<file path="src/rtl/fx_pt_add_pipe.sv">
// Two-stage fixed-point adder/accumulator with valid/ready streams.
// Supports unsigned, two's complement and sign-magnitude operands.
module fx_pt_add_pipe #(
    parameter int WIDTH  = 15,
    parameter int A_FRAC = 1,
    parameter int B_FRAC = 14
) (
    input  logic               clk,
    input  logic               rst,
    input  logic               in_valid,
    output logic               in_ready,
    input  logic [1:0]         in_mode,
    input  logic               in_acc,
    input  logic [WIDTH-1:0]   a,
    input  logic [WIDTH-1:0]   b,
    output logic               out_valid,
    input  logic               out_ready,
    output logic [2*WIDTH:0]   sum,
    output logic               sat
);

    localparam int F     = (A_FRAC > B_FRAC) ? A_FRAC : B_FRAC;
    localparam int SUM_W = 2 * WIDTH + 1;
    localparam int IW    = SUM_W + 2;
    localparam int SH_A  = F - A_FRAC;
    localparam int SH_B  = F - B_FRAC;

    typedef logic signed [IW-1:0] ival_t;

    localparam ival_t ZERO  = ival_t'(0);
    localparam ival_t ONE   = ival_t'(1);
    localparam ival_t U_MAX = (ONE <<< SUM_W) - ONE;
    localparam ival_t S_MAX = (ONE <<< (SUM_W - 1)) - ONE;
    localparam ival_t S_MIN = -(ONE <<< (SUM_W - 1));
    localparam ival_t M_MIN = -S_MAX;

    function automatic ival_t decode(
        input logic [WIDTH-1:0] x,
        input logic [1:0]       m
    );
        ival_t mag;
        ival_t v;
        mag = ival_t'(x[WIDTH-2:0]);
        v   = ival_t'(x);
        unique case (1'b1)
            m == 2'd0: v = ival_t'(x);
            m == 2'd1: v = ival_t'($signed(x));
            m[1]:      v = x[WIDTH-1] ? -mag : mag;
        endcase
        return v;
    endfunction

    logic       s1_valid;
    logic [1:0] s1_mode;
    logic       s1_acc;
    ival_t      s1_a;
    ival_t      s1_b;
    ival_t      acc;

    logic s2_adv;
    assign s2_adv   = !out_valid | out_ready;
    assign in_ready = !s1_valid | s2_adv;

    always_ff @(posedge clk) begin
        if (rst) begin
            s1_valid <= 1'b0;
        end else if (in_ready) begin
            s1_valid <= in_valid;
        end
    end

    // Operand payload needs no reset: it is qualified by s1_valid.
    always_ff @(posedge clk) begin
        if (in_ready && in_valid) begin
            s1_mode <= in_mode;
            s1_acc  <= in_acc;
            s1_a    <= decode(a, in_mode) <<< SH_A;
            s1_b    <= decode(b, in_mode) <<< SH_B;
        end
    end

    ival_t              r;
    ival_t              rc;
    ival_t              lo;
    ival_t              hi;
    logic [SUM_W-2:0]   mag;
    logic [SUM_W-1:0]   sum_d;
    logic               sat_d;

    always_comb begin
        r     = (s1_acc ? acc : ZERO) + s1_a + s1_b;
        lo    = ZERO;
        hi    = U_MAX;
        unique case (1'b1)
            s1_mode == 2'd0: begin lo = ZERO;  hi = U_MAX; end
            s1_mode == 2'd1: begin lo = S_MIN; hi = S_MAX; end
            s1_mode[1]:      begin lo = M_MIN; hi = S_MAX; end
        endcase
        rc    = r;
        sat_d = 1'b0;
        if (r > hi) begin
            rc    = hi;
            sat_d = 1'b1;
        end else if (r < lo) begin
            rc    = lo;
            sat_d = 1'b1;
        end
        mag   = (SUM_W-1)'((rc < 0) ? -rc : rc);
        // Sign comes from the value itself, so zero always encodes as +0.
        sum_d = s1_mode[1] ? {rc < 0, mag} : rc[SUM_W-1:0];
    end

    always_ff @(posedge clk) begin
        if (rst) begin
            out_valid <= 1'b0;
            sum       <= '0;
            sat       <= 1'b0;
            acc       <= ZERO;
        end else if (s2_adv) begin
            out_valid <= s1_valid;
            if (s1_valid) begin
                sum <= sum_d;
                sat <= sat_d;
                acc <= rc;
            end
        end
    end

endmodule

</file>
<file path="config.mk">
export PLATFORM = asap7
export DESIGN_NAME = fx_pt_add_pipe
export DESIGN_NICKNAME = d
export VERILOG_FILES = /design/src/rtl/fx_pt_add_pipe.sv
export SDC_FILE = /design/constraint.sdc
export NUM_CORES = 1
export LEC_CHECK = 0
export CAP_MARGIN = 20
export CORE_MARGIN = 1
export CORE_UTILIZATION = 45
export CORNER = BC
export CTS_BUF_LIST = BUFx16f_ASAP7_75t_R
export CTS_CLUSTER_DIAMETER = 25
export DETAILED_ROUTE_END_ITERATION = 10
export DONT_BUFFER_PORTS = 1
export REMOVE_ABC_BUFFERS = 1
export SLEW_MARGIN = 20
export SYNTH_ARGS = -nofsm -noshare
export SYNTH_HDL_FRONTEND = slang
export SYNTH_SLANG_ARGS = --single-unit
</file>
<file path="constraint.sdc">
# times in ps, capacitances in fF
create_clock -name clk -period 1729 [get_ports clk]
set_input_delay 86.45 -clock clk [delete_from_list [all_inputs] [get_ports clk]]
set_output_delay 86.45 -clock clk [all_outputs]
set_load 1 [all_outputs]
</file>
After elaboration in Yosys (flattened, before gate mapping)

Cells that the tools add are included.
W data, S select, Z words.

Flip-flop bits (word level): 123
Output and inout port bits: 34
Input bits: 37
Logic and storage cells: 41

Reduce and logical (&&, ||, !) cells: 7
Equality and inequality tests: 2
Bitwise gates (word level): 2
Add/subtract/negate cells: 5
Muxes and demuxes: 13
Magnitude comparators: 3

Operator list:

| operator              | number |
|---|---|
| $pmux W33 S3          | 2 |
| $mux W33              | 4 |
| $add A33 B33 Y33      | 2 |
| $pmux W33 S2          | 1 |
| $pmux W20 S3          | 1 |
| $gt A33 B33 Y1        | 1 |
| $lt A33 B1 Y1 const B | 1 |
| $lt A33 B33 Y1        | 1 |
| $neg A14 Y33          | 1 |
| $mux W31              | 1 |
| $mux W30              | 1 |
| $neg A30 Y30          | 1 |
| $mux W20              | 1 |
| $neg A14 Y20          | 1 |
| $eq A2 B1 Y1 const B  | 2 |
| $logic_not A2 Y1      | 2 |
| $logic_not A1 Y1      | 2 |
| $mux W1               | 2 |
| $or A1 B1 Y1          | 2 |
| $reduce_and A2 Y1     | 1 |
| $reduce_or A2 Y1      | 1 |
| $logic_and A1 B1 Y1   | 1 |

Depth between registers and ports, before layout

Gate-level depths: netlist (run 1).

Depth in word-level cells: 9
Mapped depth: 23

Least setup slack after synthesis (run 1)

OpenSTA, ideal clock, no wires.

Path type: flip-flop to flip-flop
Start: register s1_b[27]
End: register sum[28]
Path slack: 1080.0 ps
Stages on the path, launching flop included: 19
Arrival: 634.3 ps
Cells stage by stage: DFFHQNx1 -> INVx1 -> FAx1 -> XOR2x2 -> NAND2x1 -> OR2x2 -> OR2x2 -> OR3x1 -> OA211x2 -> OA211x2 -> XNOR2x2 -> OR3x1 -> OR5x1 -> BUFx6f -> NAND2x1 -> OR4x1 -> AND4x1 -> XNOR2x2 -> AOI21x1

Longest elaborated chain between the ends: 7
Elaborated cells between the ends (all ways): 9

Ends and longest elaborated chain:

| item                                          | line | text |
|---|---|---|
| from (decl)                                   | 57   | `ival_t s1_b;` |
| from (signal assigned)                        | 78   | `s1_b <= decode(b, in_mode) <<< SH_B;` |
| $add A33 B33 Y33 (*)                          | 91   | `r = (s1_acc ? acc : ZERO) + s1_a + s1_b;` |
| $lt A33 B33 Y1                                | 104  | `end else if (r < lo) begin` |
| $mux W33                                      | 104  |  |
| $mux W33 (*)                                  | 101  | `if (r > hi) begin` |
| $neg A30 Y30 or $lt A33 B1 Y1 (tied branches) | 108  | `mag = (SUM_W-1)'((rc < 0) ? -rc : rc);` |
| $mux W30                                      | 108  |  |
| $mux W31 (*)                                  | 110  | `sum_d = s1_mode[1] ? {rc < 0, mag} : rc[SUM_W-1:0];` |
| to (signal assigned)                          | 122  | `sum <= sum_d;` |
| to (decl)                                     | 18   | `output logic [2*WIDTH:0] sum,` |

Mark *: on every way between the ends. The rest lies on a longest branch, timed or not.
A chain may end at the register's enable or synchronous reset.

Worst setup path after layout (run 1)

Start: register s1_acc
End: register sum[23]

Longest elaborated chain between the ends: 9
Elaborated cells between the ends (all ways): 11

Ends and longest elaborated chain:

| item                                          | line | text |
|---|---|---|
| from (decl)                                   | 55   | `logic s1_acc;` |
| from (signal assigned)                        | 76   | `s1_acc <= in_acc;` |
| $mux W33 (*)                                  | 91   |  |
| $add A33 B33 Y33 (*) (2 in a row)             | 91   |  |
| $lt A33 B33 Y1                                | 104  |  |
| $mux W33                                      | 104  |  |
| $mux W33 (*)                                  | 101  |  |
| $neg A30 Y30 or $lt A33 B1 Y1 (tied branches) | 108  |  |
| $mux W30                                      | 108  |  |
| $mux W31 (*)                                  | 110  |  |

Marks and branches as above.

==> run summary, run 1 <==
The congestion estimate from routability-driven global placement came to 0.5944. The largest stage delay on the critical path was 98 ps; the post-cts hold buffer count was 0. At the worst endpoint, the required time is 1759 ps. In this design, the critical path's most frequently occurring cell is OA211x2_ASAP7_75t_R. The minimum period implied by the final worst setup slack works out to 699.0 ps. The DRC violation count after routing is 0, and the period utilization is 40.43%. The design draws 0.5944 mW. By count the netlist is led by 99 x DFFHQNx1_ASAP7_75t_R, 98 x INVx1_ASAP7_75t_R, 86 x OA21x2_ASAP7_75t_R. Once the clock tree was built, the setup fixing pass inserted 0 buffers. Critical setup path kind: reg -> reg.

TritonCTS built the clock tree. After floorplanning, the core was divided into 65 placement rows. The flow ran to the end, and the final reports show no timing, DRC or antenna violations. The starting utilization of the core area was 45.86%; the core outline area was 312.7 um^2. The run gives 0 as the max-slew violation total from the final report.

Setup repair after global routing left no endpoint under its margin. CTS placed an instance of BUFx16f_ASAP7_75t_R at the clock tree root. Walking the worst path, the cells encountered are BUFx3 -> NOR2x1 -> FAx1 -> OA31x2 -> OR4x1 -> OA211x2 -> OA211x2 -> NAND2x1 -> OA211x2 -> OA21x2 -> AO21x1 -> AO21x1 -> AND3x1 -> AO221x1 -> OA211x2 -> AND3x1 -> OA22x2 -> OA211x2. The global-route wire length before repair is 4788 um. In the routed layout, each cell is associated on average with a via count of 8.116.

The number of antenna-violating nets in the routed design is 0. Hold timing on the final database bottoms out at a slack of 41.79 ps. The final net count came out at 1,181. The most common cell in the synthesized netlist is DFFHQNx1_ASAP7_75t_R. Setup violations remaining at the end of the flow were counted as 0. The number of global-route vias before repair is 8,877. For this run, the detailed router's first-pass iteration total came to 5. Gates resized during post-CTS repair numbered 0. Counting along the longest clock path gives a buffer depth of 2. The final-layout fill cell count came out at 1,678. In the final layout, the share of cells above drive strength 1 is 37.27%.

Global routing used 9.621% of the available tracks across all layers. The tools report the arrival time at the worst endpoint as 729 ps. For this run, the leading register cell type out of synthesis is DFFHQNx1_ASAP7_75t_R.

The number of I/O port buffers is 0. The cell family contributing the most delay on the critical path is compound AO/OA/AOI/OAI gates. Along the worst path, the maximum fanout reaches 25. After synthesis, the netlist uses 43 different library cells. The tools report the number of antenna cells inserted as 0. For this design, the slowest cell found on the critical path is DFFHQNx1_ASAP7_75t_R. The ratio of total power to cell area is 4090 nW/um^2, and the total clock sinks is 99.

The total die area is 394.1 um^2. A synthesized cell averages 0.1215 um^2. The clock tree synthesis step divided the H-tree into 3 levels. For the post-route setup TNS, the log shows 0 ps. Dividing the detail-routed wire length by the instance count gives 2.501 um. By area the synthesized netlist is led by DFFHQNx1_ASAP7_75t_R 20%, XOR2x2_ASAP7_75t_R 6.8%, OA21x2_ASAP7_75t_R 6.1%. The layout overhead on the synthesized area is 1.332%. Global routing finished with a remaining overflow of 0. The final route contains 10.20k vias. The tools report the element type at the critical path end as a flop. The synthesized design spends more area on one cell type than any other, namely DFFHQNx1_ASAP7_75t_R. Detailed placement finished with a half-perimeter wire length of 2471 um.

The worst setup path is launched from a flop. At the later pin of the worst-skew pair, clock insertion delay measures 41 ps. In this run, placement finished with an instance count of 1,242. The post-synthesis instance area was 143.4 um^2. In this run the vertical extent of the chip is 19.85 um. Synthesis inferred 99 register bits.

The pin count of the biggest net entering global routing is 70, and the yosys synthesis warning count is 1. For the final database, setup skew stands at 5.208 ps. The post-CTS clock slew at the launch and capture registers of the worst setup and hold paths works out to 13 ps.

The width of the die is 19.85 um. At the pin with the least slew margin, the transition time is 193.4 ps. 71 I/O pins were placed. The top-area cell type share of the netlist area works out to 20.13%. For the leakage power summed over all cells, the log shows 97.00 nW. For this run, asynchronously set or reset flops after synthesis account for 0%.

The violation count after the first detailed-route iteration was 251. The buffer and inverter count on the worst path is 1, and the aggregate routed wire length is 3144 um. For the max-cap violation count, the log shows 0.

The tools report the sequential share of the synthesized area as 20.13%. The worst-case IR drop observed on VDD is 0.001310 V. The run gives 0 as the hold violation count in the final report. The number of cells produced by synthesis is 1,180.

Based on the critical path, the design can be clocked at up to 1.431 GHz. The worst pin sits at a relative slew slack of 39.56%. Clock tree synthesis inserted a total of 9 buffers. Number of standard cells in the final layout excluding fillers: 1,257. The class of the worst hold path was reg -> reg.
registers in the layout (all words and copies together), names as in the netlist:
| signal | flops |
|---|---|
| out_valid | 1 |
| s1_valid | 1 |
| s1_acc | 1 |
| acc | 31 |
| s1_mode | 2 |
| s1_a | 16 |
| sum | 30 |
| s1_b | 16 |
| sat | 1 |
kinds of logic (layout without fill, tap and decap cells):
logic type / Yosys count / in the layout / share of synthesized area [%]
AND/OR/NAND/NOR: 400 / 400 / 26.09
buffers and inverters: 173 / 120 / 7.401
XOR/XNOR: 117 / 117 / 13.14
flip-flops: 99 / 99 / 20.13
AO/OA/AOI/OAI: 344 / 344 / 27.87
adder cells (fa/ha/maj): 47 / 47 / 5.367
metal layers:
metal	global-route usage, %	wire length [um]
M3	18.00	1421
M7	0	0
M6	0	0
M5	1.526	54
M4	2.022	227
M2	25.28	1441
worst paths after layout:
| path | to | start | cells after the start | slack (ps) |
|---|---|---|---|---|
| worst min register to register | acc[28]$_SDFFE_PP0P_ | acc[28]$_SDFFE_PP0P_ | 1 | 42 |
| worst max register to register | sum[23]$_SDFFE_PP0P_ | s1_acc$_DFFE_PP_ | 18 | 1030 |
| worst max-delay path | sum[23]$_SDFFE_PP0P_ | s1_acc$_DFFE_PP_ | 18 | 1030 |
| worst min-delay path | acc[28]$_SDFFE_PP0P_ | acc[28]$_SDFFE_PP0P_ | 1 | 42 |
worst reg2reg max path, stage by stage, from the launching register on:
cell	delay [ps]
DFFHQNx1_ASAP7_75t_R	98
BUFx3_ASAP7_75t_R	55
NOR2x1_ASAP7_75t_R	39
FAx1_ASAP7_75t_R	93
OA31x2_ASAP7_75t_R	45
OR4x1_ASAP7_75t_R	28
OA211x2_ASAP7_75t_R	28
OA211x2_ASAP7_75t_R	26
NAND2x1_ASAP7_75t_R	11
OA211x2_ASAP7_75t_R	20
OA21x2_ASAP7_75t_R	19
AO21x1_ASAP7_75t_R	23
AO21x1_ASAP7_75t_R	62
AND3x1_ASAP7_75t_R	35
AO221x1_ASAP7_75t_R	23
OA211x2_ASAP7_75t_R	28
AND3x1_ASAP7_75t_R	21
OA22x2_ASAP7_75t_R	16
OA211x2_ASAP7_75t_R	18
placed cells by master, fill, tap and decap left out, types with 6 or more instances in the layout:
cell type,instances
AOI21x1_ASAP7_75t_R,31
AND4x1_ASAP7_75t_R,18
OA22x2_ASAP7_75t_R,6
NAND2x1_ASAP7_75t_R,78
AO221x1_ASAP7_75t_R,6
OAI21x1_ASAP7_75t_R,24
INVx1_ASAP7_75t_R,98
OR3x1_ASAP7_75t_R,71
AND2x2_ASAP7_75t_R,31
DFFHQNx1_ASAP7_75t_R,99
NAND3x1_ASAP7_75t_R,11
FAx1_ASAP7_75t_R,21
OR2x2_ASAP7_75t_R,46
AO21x1_ASAP7_75t_R,80
AND3x1_ASAP7_75t_R,58
BUFx16f_ASAP7_75t_R,9
OA211x2_ASAP7_75t_R,65
OR4x1_ASAP7_75t_R,15
NOR2x1_ASAP7_75t_R,49
OA31x2_ASAP7_75t_R,11
XOR2x2_ASAP7_75t_R,61
NOR3x1_ASAP7_75t_R,9
AO31x2_ASAP7_75t_R,6
XNOR2x2_ASAP7_75t_R,50
AOI211x1_ASAP7_75t_R,13
MAJx2_ASAP7_75t_R,26
AO32x1_ASAP7_75t_R,6
OA21x2_ASAP7_75t_R,86
cell type report:
class	instances	area (um^2)	share of cell area (%)
Timing Repair Buffer	6	0.7873	0.5417
Tap cell	130	3.791	2.608
Inverter	99	4.345	2.990
Clock inverter	6	0.7144	0.4916
Multi-Input combinational cell	908	103.9	71.52
Clock buffer	9	2.887	1.986
Sequential cell	99	28.87	19.86
through the flow:
step | utilization, % | setup WS, ps | area [um^2]
2_1_floorplan | - | 1054 | 137.2
3_3_place_gp | 45.18 | 1032 | 141.3
3_5_place_dp | 45.32 | 1042 | 141.7
4_1_cts | 46.47 | 1039 | 145.3
5_1_grt | 46.47 | 1011 | 145.3
6_report | 46.47 | 1030 | 145.3
power by group:
group	total [mW]	internal [mW]	switching (mW)
Combinational	0.389	0.191	0.197
Sequential	0.119	0.104	0.0145
Clock	0.0871	0.0493	0.0377
Total	0.594	0.345	0.250
No activity file was read; power rests on OpenSTA's default activity.
==> run 2: changes to the inputs <==
- clock period: 1729 -> 590 ps (I/O delays scaled with it)
==> run summary, run 2 (same netlist as run 1, synthesis figures left out) <==
The later-pin clock latency in the skew report was 43 ps; the minimum period implied by the final worst setup slack was 573.2 ps. The worst register-to-register path has a depth of 19. Counting buffers and inverters, the worst setup path is 19 cells deep. The largest registers in the layout are acc (31), sum (30). The register with the most flip-flops in the layout has 31 of them. After detailed routing, the average wire length per cell comes to 2.550 um.

The hold violation count in the final report came out at 0. Leaving out fill and tap cells, the most frequent cell in the layout is DFFHQNx1_ASAP7_75t_R. Sequential cells account for 19.4% of the total power. On the worst path, the slowest cell contributes a delay of 53 ps. The internal portion of the total power is 1.025 mW.

Headroom to the max-slew limit came out at 35.43%. The number of I/O port buffers was 0. The tools report the residual overflow from global routing as 0. The most critical setup path has its startpoint at s1_acc$_DFFE_PP_.

In this run the critical register-to-register path is captured at sum[6]$_SDFFE_PP0P_. Power spread over the standard cell area amounts to 11,970 nW/um^2. The final layout contains 1,214 nets. The number of placement rows is 65.

The count of nets left with antenna violations once routing finished came out at 0. In this run the vertical extent of the chip is 19.85 um. Placed cell area: 143.0 um^2. The end point of the critical path is sum[6]$_SDFFE_PP0P_. Global-route total usage across every layer: 10.01%. The slowest library cell on the worst path was OR5x2_ASAP7_75t_R.

Across all hold checks on the routed design, the worst slack comes to 4.523 ps. For the number of endpoints failing setup at the final stage, the log shows 0. The total area inside the core boundary comes to 312.7 um^2. The tools report the leakage power summed over all cells as 99.22 nW. The first global-routing pass estimated 4940 um of wire. The buffer and inverter count on the worst path is 3. Before CTS, the worst setup slack after placement is 8.607 ps. For this run, design rule violations remaining after detail routing come to 0.

During I/O placement, the number of pins put on the boundary was 71. The post-CTS clock slew at the launch and capture registers of the worst setup and hold paths was 12 ps. The highest fanout seen on the critical path is 26.

For the pin with the worst max-slew slack, the measured transition is 206.6 ps. The run gives 3289 um as the aggregate routed wire length. The initial utilization of the core area, before any placement, comes to 45.86%. The achievable clock frequency came out at 1.744 GHz. Startpoint type of the worst setup path: a flop. Dividing the detail-routed via count by the number of cells gives 8.078.

Across the VDD grid, the largest voltage drop is 0.002833 V. Cells with a size suffix above 1 make up 39.22% of the layout. In this run the critical register-to-register path is launched from s1_acc$_DFFE_PP_.

The clock passes through at most 2 buffers. Leaving out fill and tap cells, the most frequent cells in the layout are 99 x DFFHQNx1_ASAP7_75t_R, 98 x INVx1_ASAP7_75t_R, 86 x OA21x2_ASAP7_75t_R. Kind of cell adding the most delay to the critical path: simple AND/OR/NAND/NOR gates. The critical setup path kind is reg -> reg. The run finished with clean final reports. The run gives 394.1 um^2 as the total die area. For the net switching power, the log shows 0.7447 mW. The total instance count after detailed placement was 1,258.

Detailed placement ended at an HPWL of 2556 um. Traced cell by cell, the critical path runs through BUFx6f -> BUFx4f -> OR3x1 -> FAx1 -> INVx1 -> OR5x1 -> OA21x2 -> AND2x2 -> OR3x1 -> OA21x2 -> XNOR2x2 -> OR5x1 -> OR5x1 -> OR5x2 -> AND2x6 -> AND3x1 -> OA211x2 -> OR3x1 -> OA211x2. The class of the worst hold path is in -> reg. The required time of the worst setup path came out at 625 ps.

Setup repair after global routing left no endpoint under its margin. The tools report the number of levels the H-tree was split into as 3. Data arrives at the worst endpoint at 608 ps. The share of total power dissipated in the clock network is 14.4%. The logs give 4 for the number of iterations in the first detailed-routing pass and 66.2% for the relative contribution of combinational cells to total power. The completed layout was analyzed and its total power is 1.770 mW. Element type at the critical path end: a flop. The number of standard cells in the final layout excluding fillers is 1,290.

The layout overhead on the synthesized area was 3.060%; the switching portion of total power was 42.07%. Across all register-to-register paths, the minimum setup slack is 17 ps. The clock drives 99 sinks. 0 antenna diodes ended up in the layout.

The logs give 62 for the pin count of the biggest net entering global routing and 10.42k for the detailed-route via count. TritonCTS built the clock tree. The congestion estimate from routability-driven global placement came to 0.6173. For the final database, setup skew stands at 7.324 ps. The period utilization came out at 97.16%.

The die is 19.85 um wide. Setup slack closes at 16.76 ps. Clock tree synthesis selected as its root buffer the cell BUFx16f_ASAP7_75t_R.

The logs give 9,000 for the number of global-route vias before repair and 0 for the max-slew violation total from the final report. For the max-cap violation count, the log shows 0. The tools report the violation count after the first detailed-route iteration as 214. The worst hold path was traced through 2 stages. acc holds more flip-flops than any other register.

The tools report the total CTS buffers as 9. After routing the design area is 147.8 um^2.
## run 2: power groups by stage
stage / clock network (mW) / registers (mW) / logic [mW]
detailed placement: 0 / 0.350 / 1.15
floorplan: 0 / 0.350 / 1.02
finish: 0.255 / 0.344 / 1.17
global placement: 0 / 0.350 / 1.15
global route: 0.265 / 0.346 / 1.21
CTS: 0.257 / 0.344 / 1.16
## run 2: how the worst min path moves through the flow
| stage | from | to | slack, ps |
|---|---|---|---|
| finish | b[0] | s1_b[0]$_DFFE_PP_ | 5 |
| global route | b[0] | s1_b[0]$_DFFE_PP_ | 3 |
| CTS | a[2] | s1_a[15]$_DFFE_PP_ | 0.4 |
| detailed placement | rst | s1_valid$_SDFFE_PP0P_ | 29 |
| global placement | rst | s1_valid$_SDFFE_PP0P_ | 28 |
| floorplan | rst | s1_valid$_SDFFE_PP0P_ | 24 |
## run 2: stage by stage
| stage | utilization, % | TNS (ps) |
|---|---|---|
| global placement | 45.72 | 0 |
| detailed placement | 45.72 | 0 |
| finish | 47.26 | 0 |
| CTS | 47.11 | 0 |
| global route | 47.26 | 0 |
| floorplan | - | -2975 |
## run 2: area by class of cell
cell class / instances / area, um^2
repair buffers: 39 / 3.368
inverters: 99 / 4.345
well taps: 130 / 3.791
flip-flops and latches: 99 / 28.87
multi-input cells: 908 / 104.0
clock buffers: 9 / 2.887
fillers: 1650 / 164.9
clock inverters: 6 / 0.5103
## run 2: timing repair
action,4_1_cts,5_1_grt
hold buffers,13,0
setup buffers,0,4
hold endpoints to repair,38,0
endpoints found under the setup margin,0,12
gates resized for setup,0,4
## run 2: worst reg2reg max path, stage by stage (launching register included)
cell                  delay (ps)
DFFHQNx1_ASAP7_75t_R          41
BUFx6f_ASAP7_75t_R            22
BUFx4f_ASAP7_75t_R            30
OR3x1_ASAP7_75t_R             40
FAx1_ASAP7_75t_R              39
INVx1_ASAP7_75t_R             15
OR5x1_ASAP7_75t_R             33
OA21x2_ASAP7_75t_R            19
AND2x2_ASAP7_75t_R            19
OR3x1_ASAP7_75t_R             29
OA21x2_ASAP7_75t_R            23
XNOR2x2_ASAP7_75t_R           20
OR5x1_ASAP7_75t_R             32
OR5x1_ASAP7_75t_R             33
OR5x2_ASAP7_75t_R             53
AND2x6_ASAP7_75t_R            33
AND3x1_ASAP7_75t_R            23
OA211x2_ASAP7_75t_R           21
OR3x1_ASAP7_75t_R             20
OA211x2_ASAP7_75t_R           26
## run 2: routing by layer
| metal | global-route usage (%) | wire length (um) | part of all wire, % | up-vias |
|---|---|---|---|---|
| M1 | - | - | - | 4025 |
| M5 | 1.652 | 52 | 1.6 | 0 |
| M6 | 0 | 0 | 0 | 0 |
| M3 | 18.88 | 1505 | 46 | 497 |
| M7 | 0 | 0 | 0 | - |
| M2 | 25.78 | 1463 | 44 | 5856 |
| M4 | 2.413 | 268 | 8.1 | 42 |
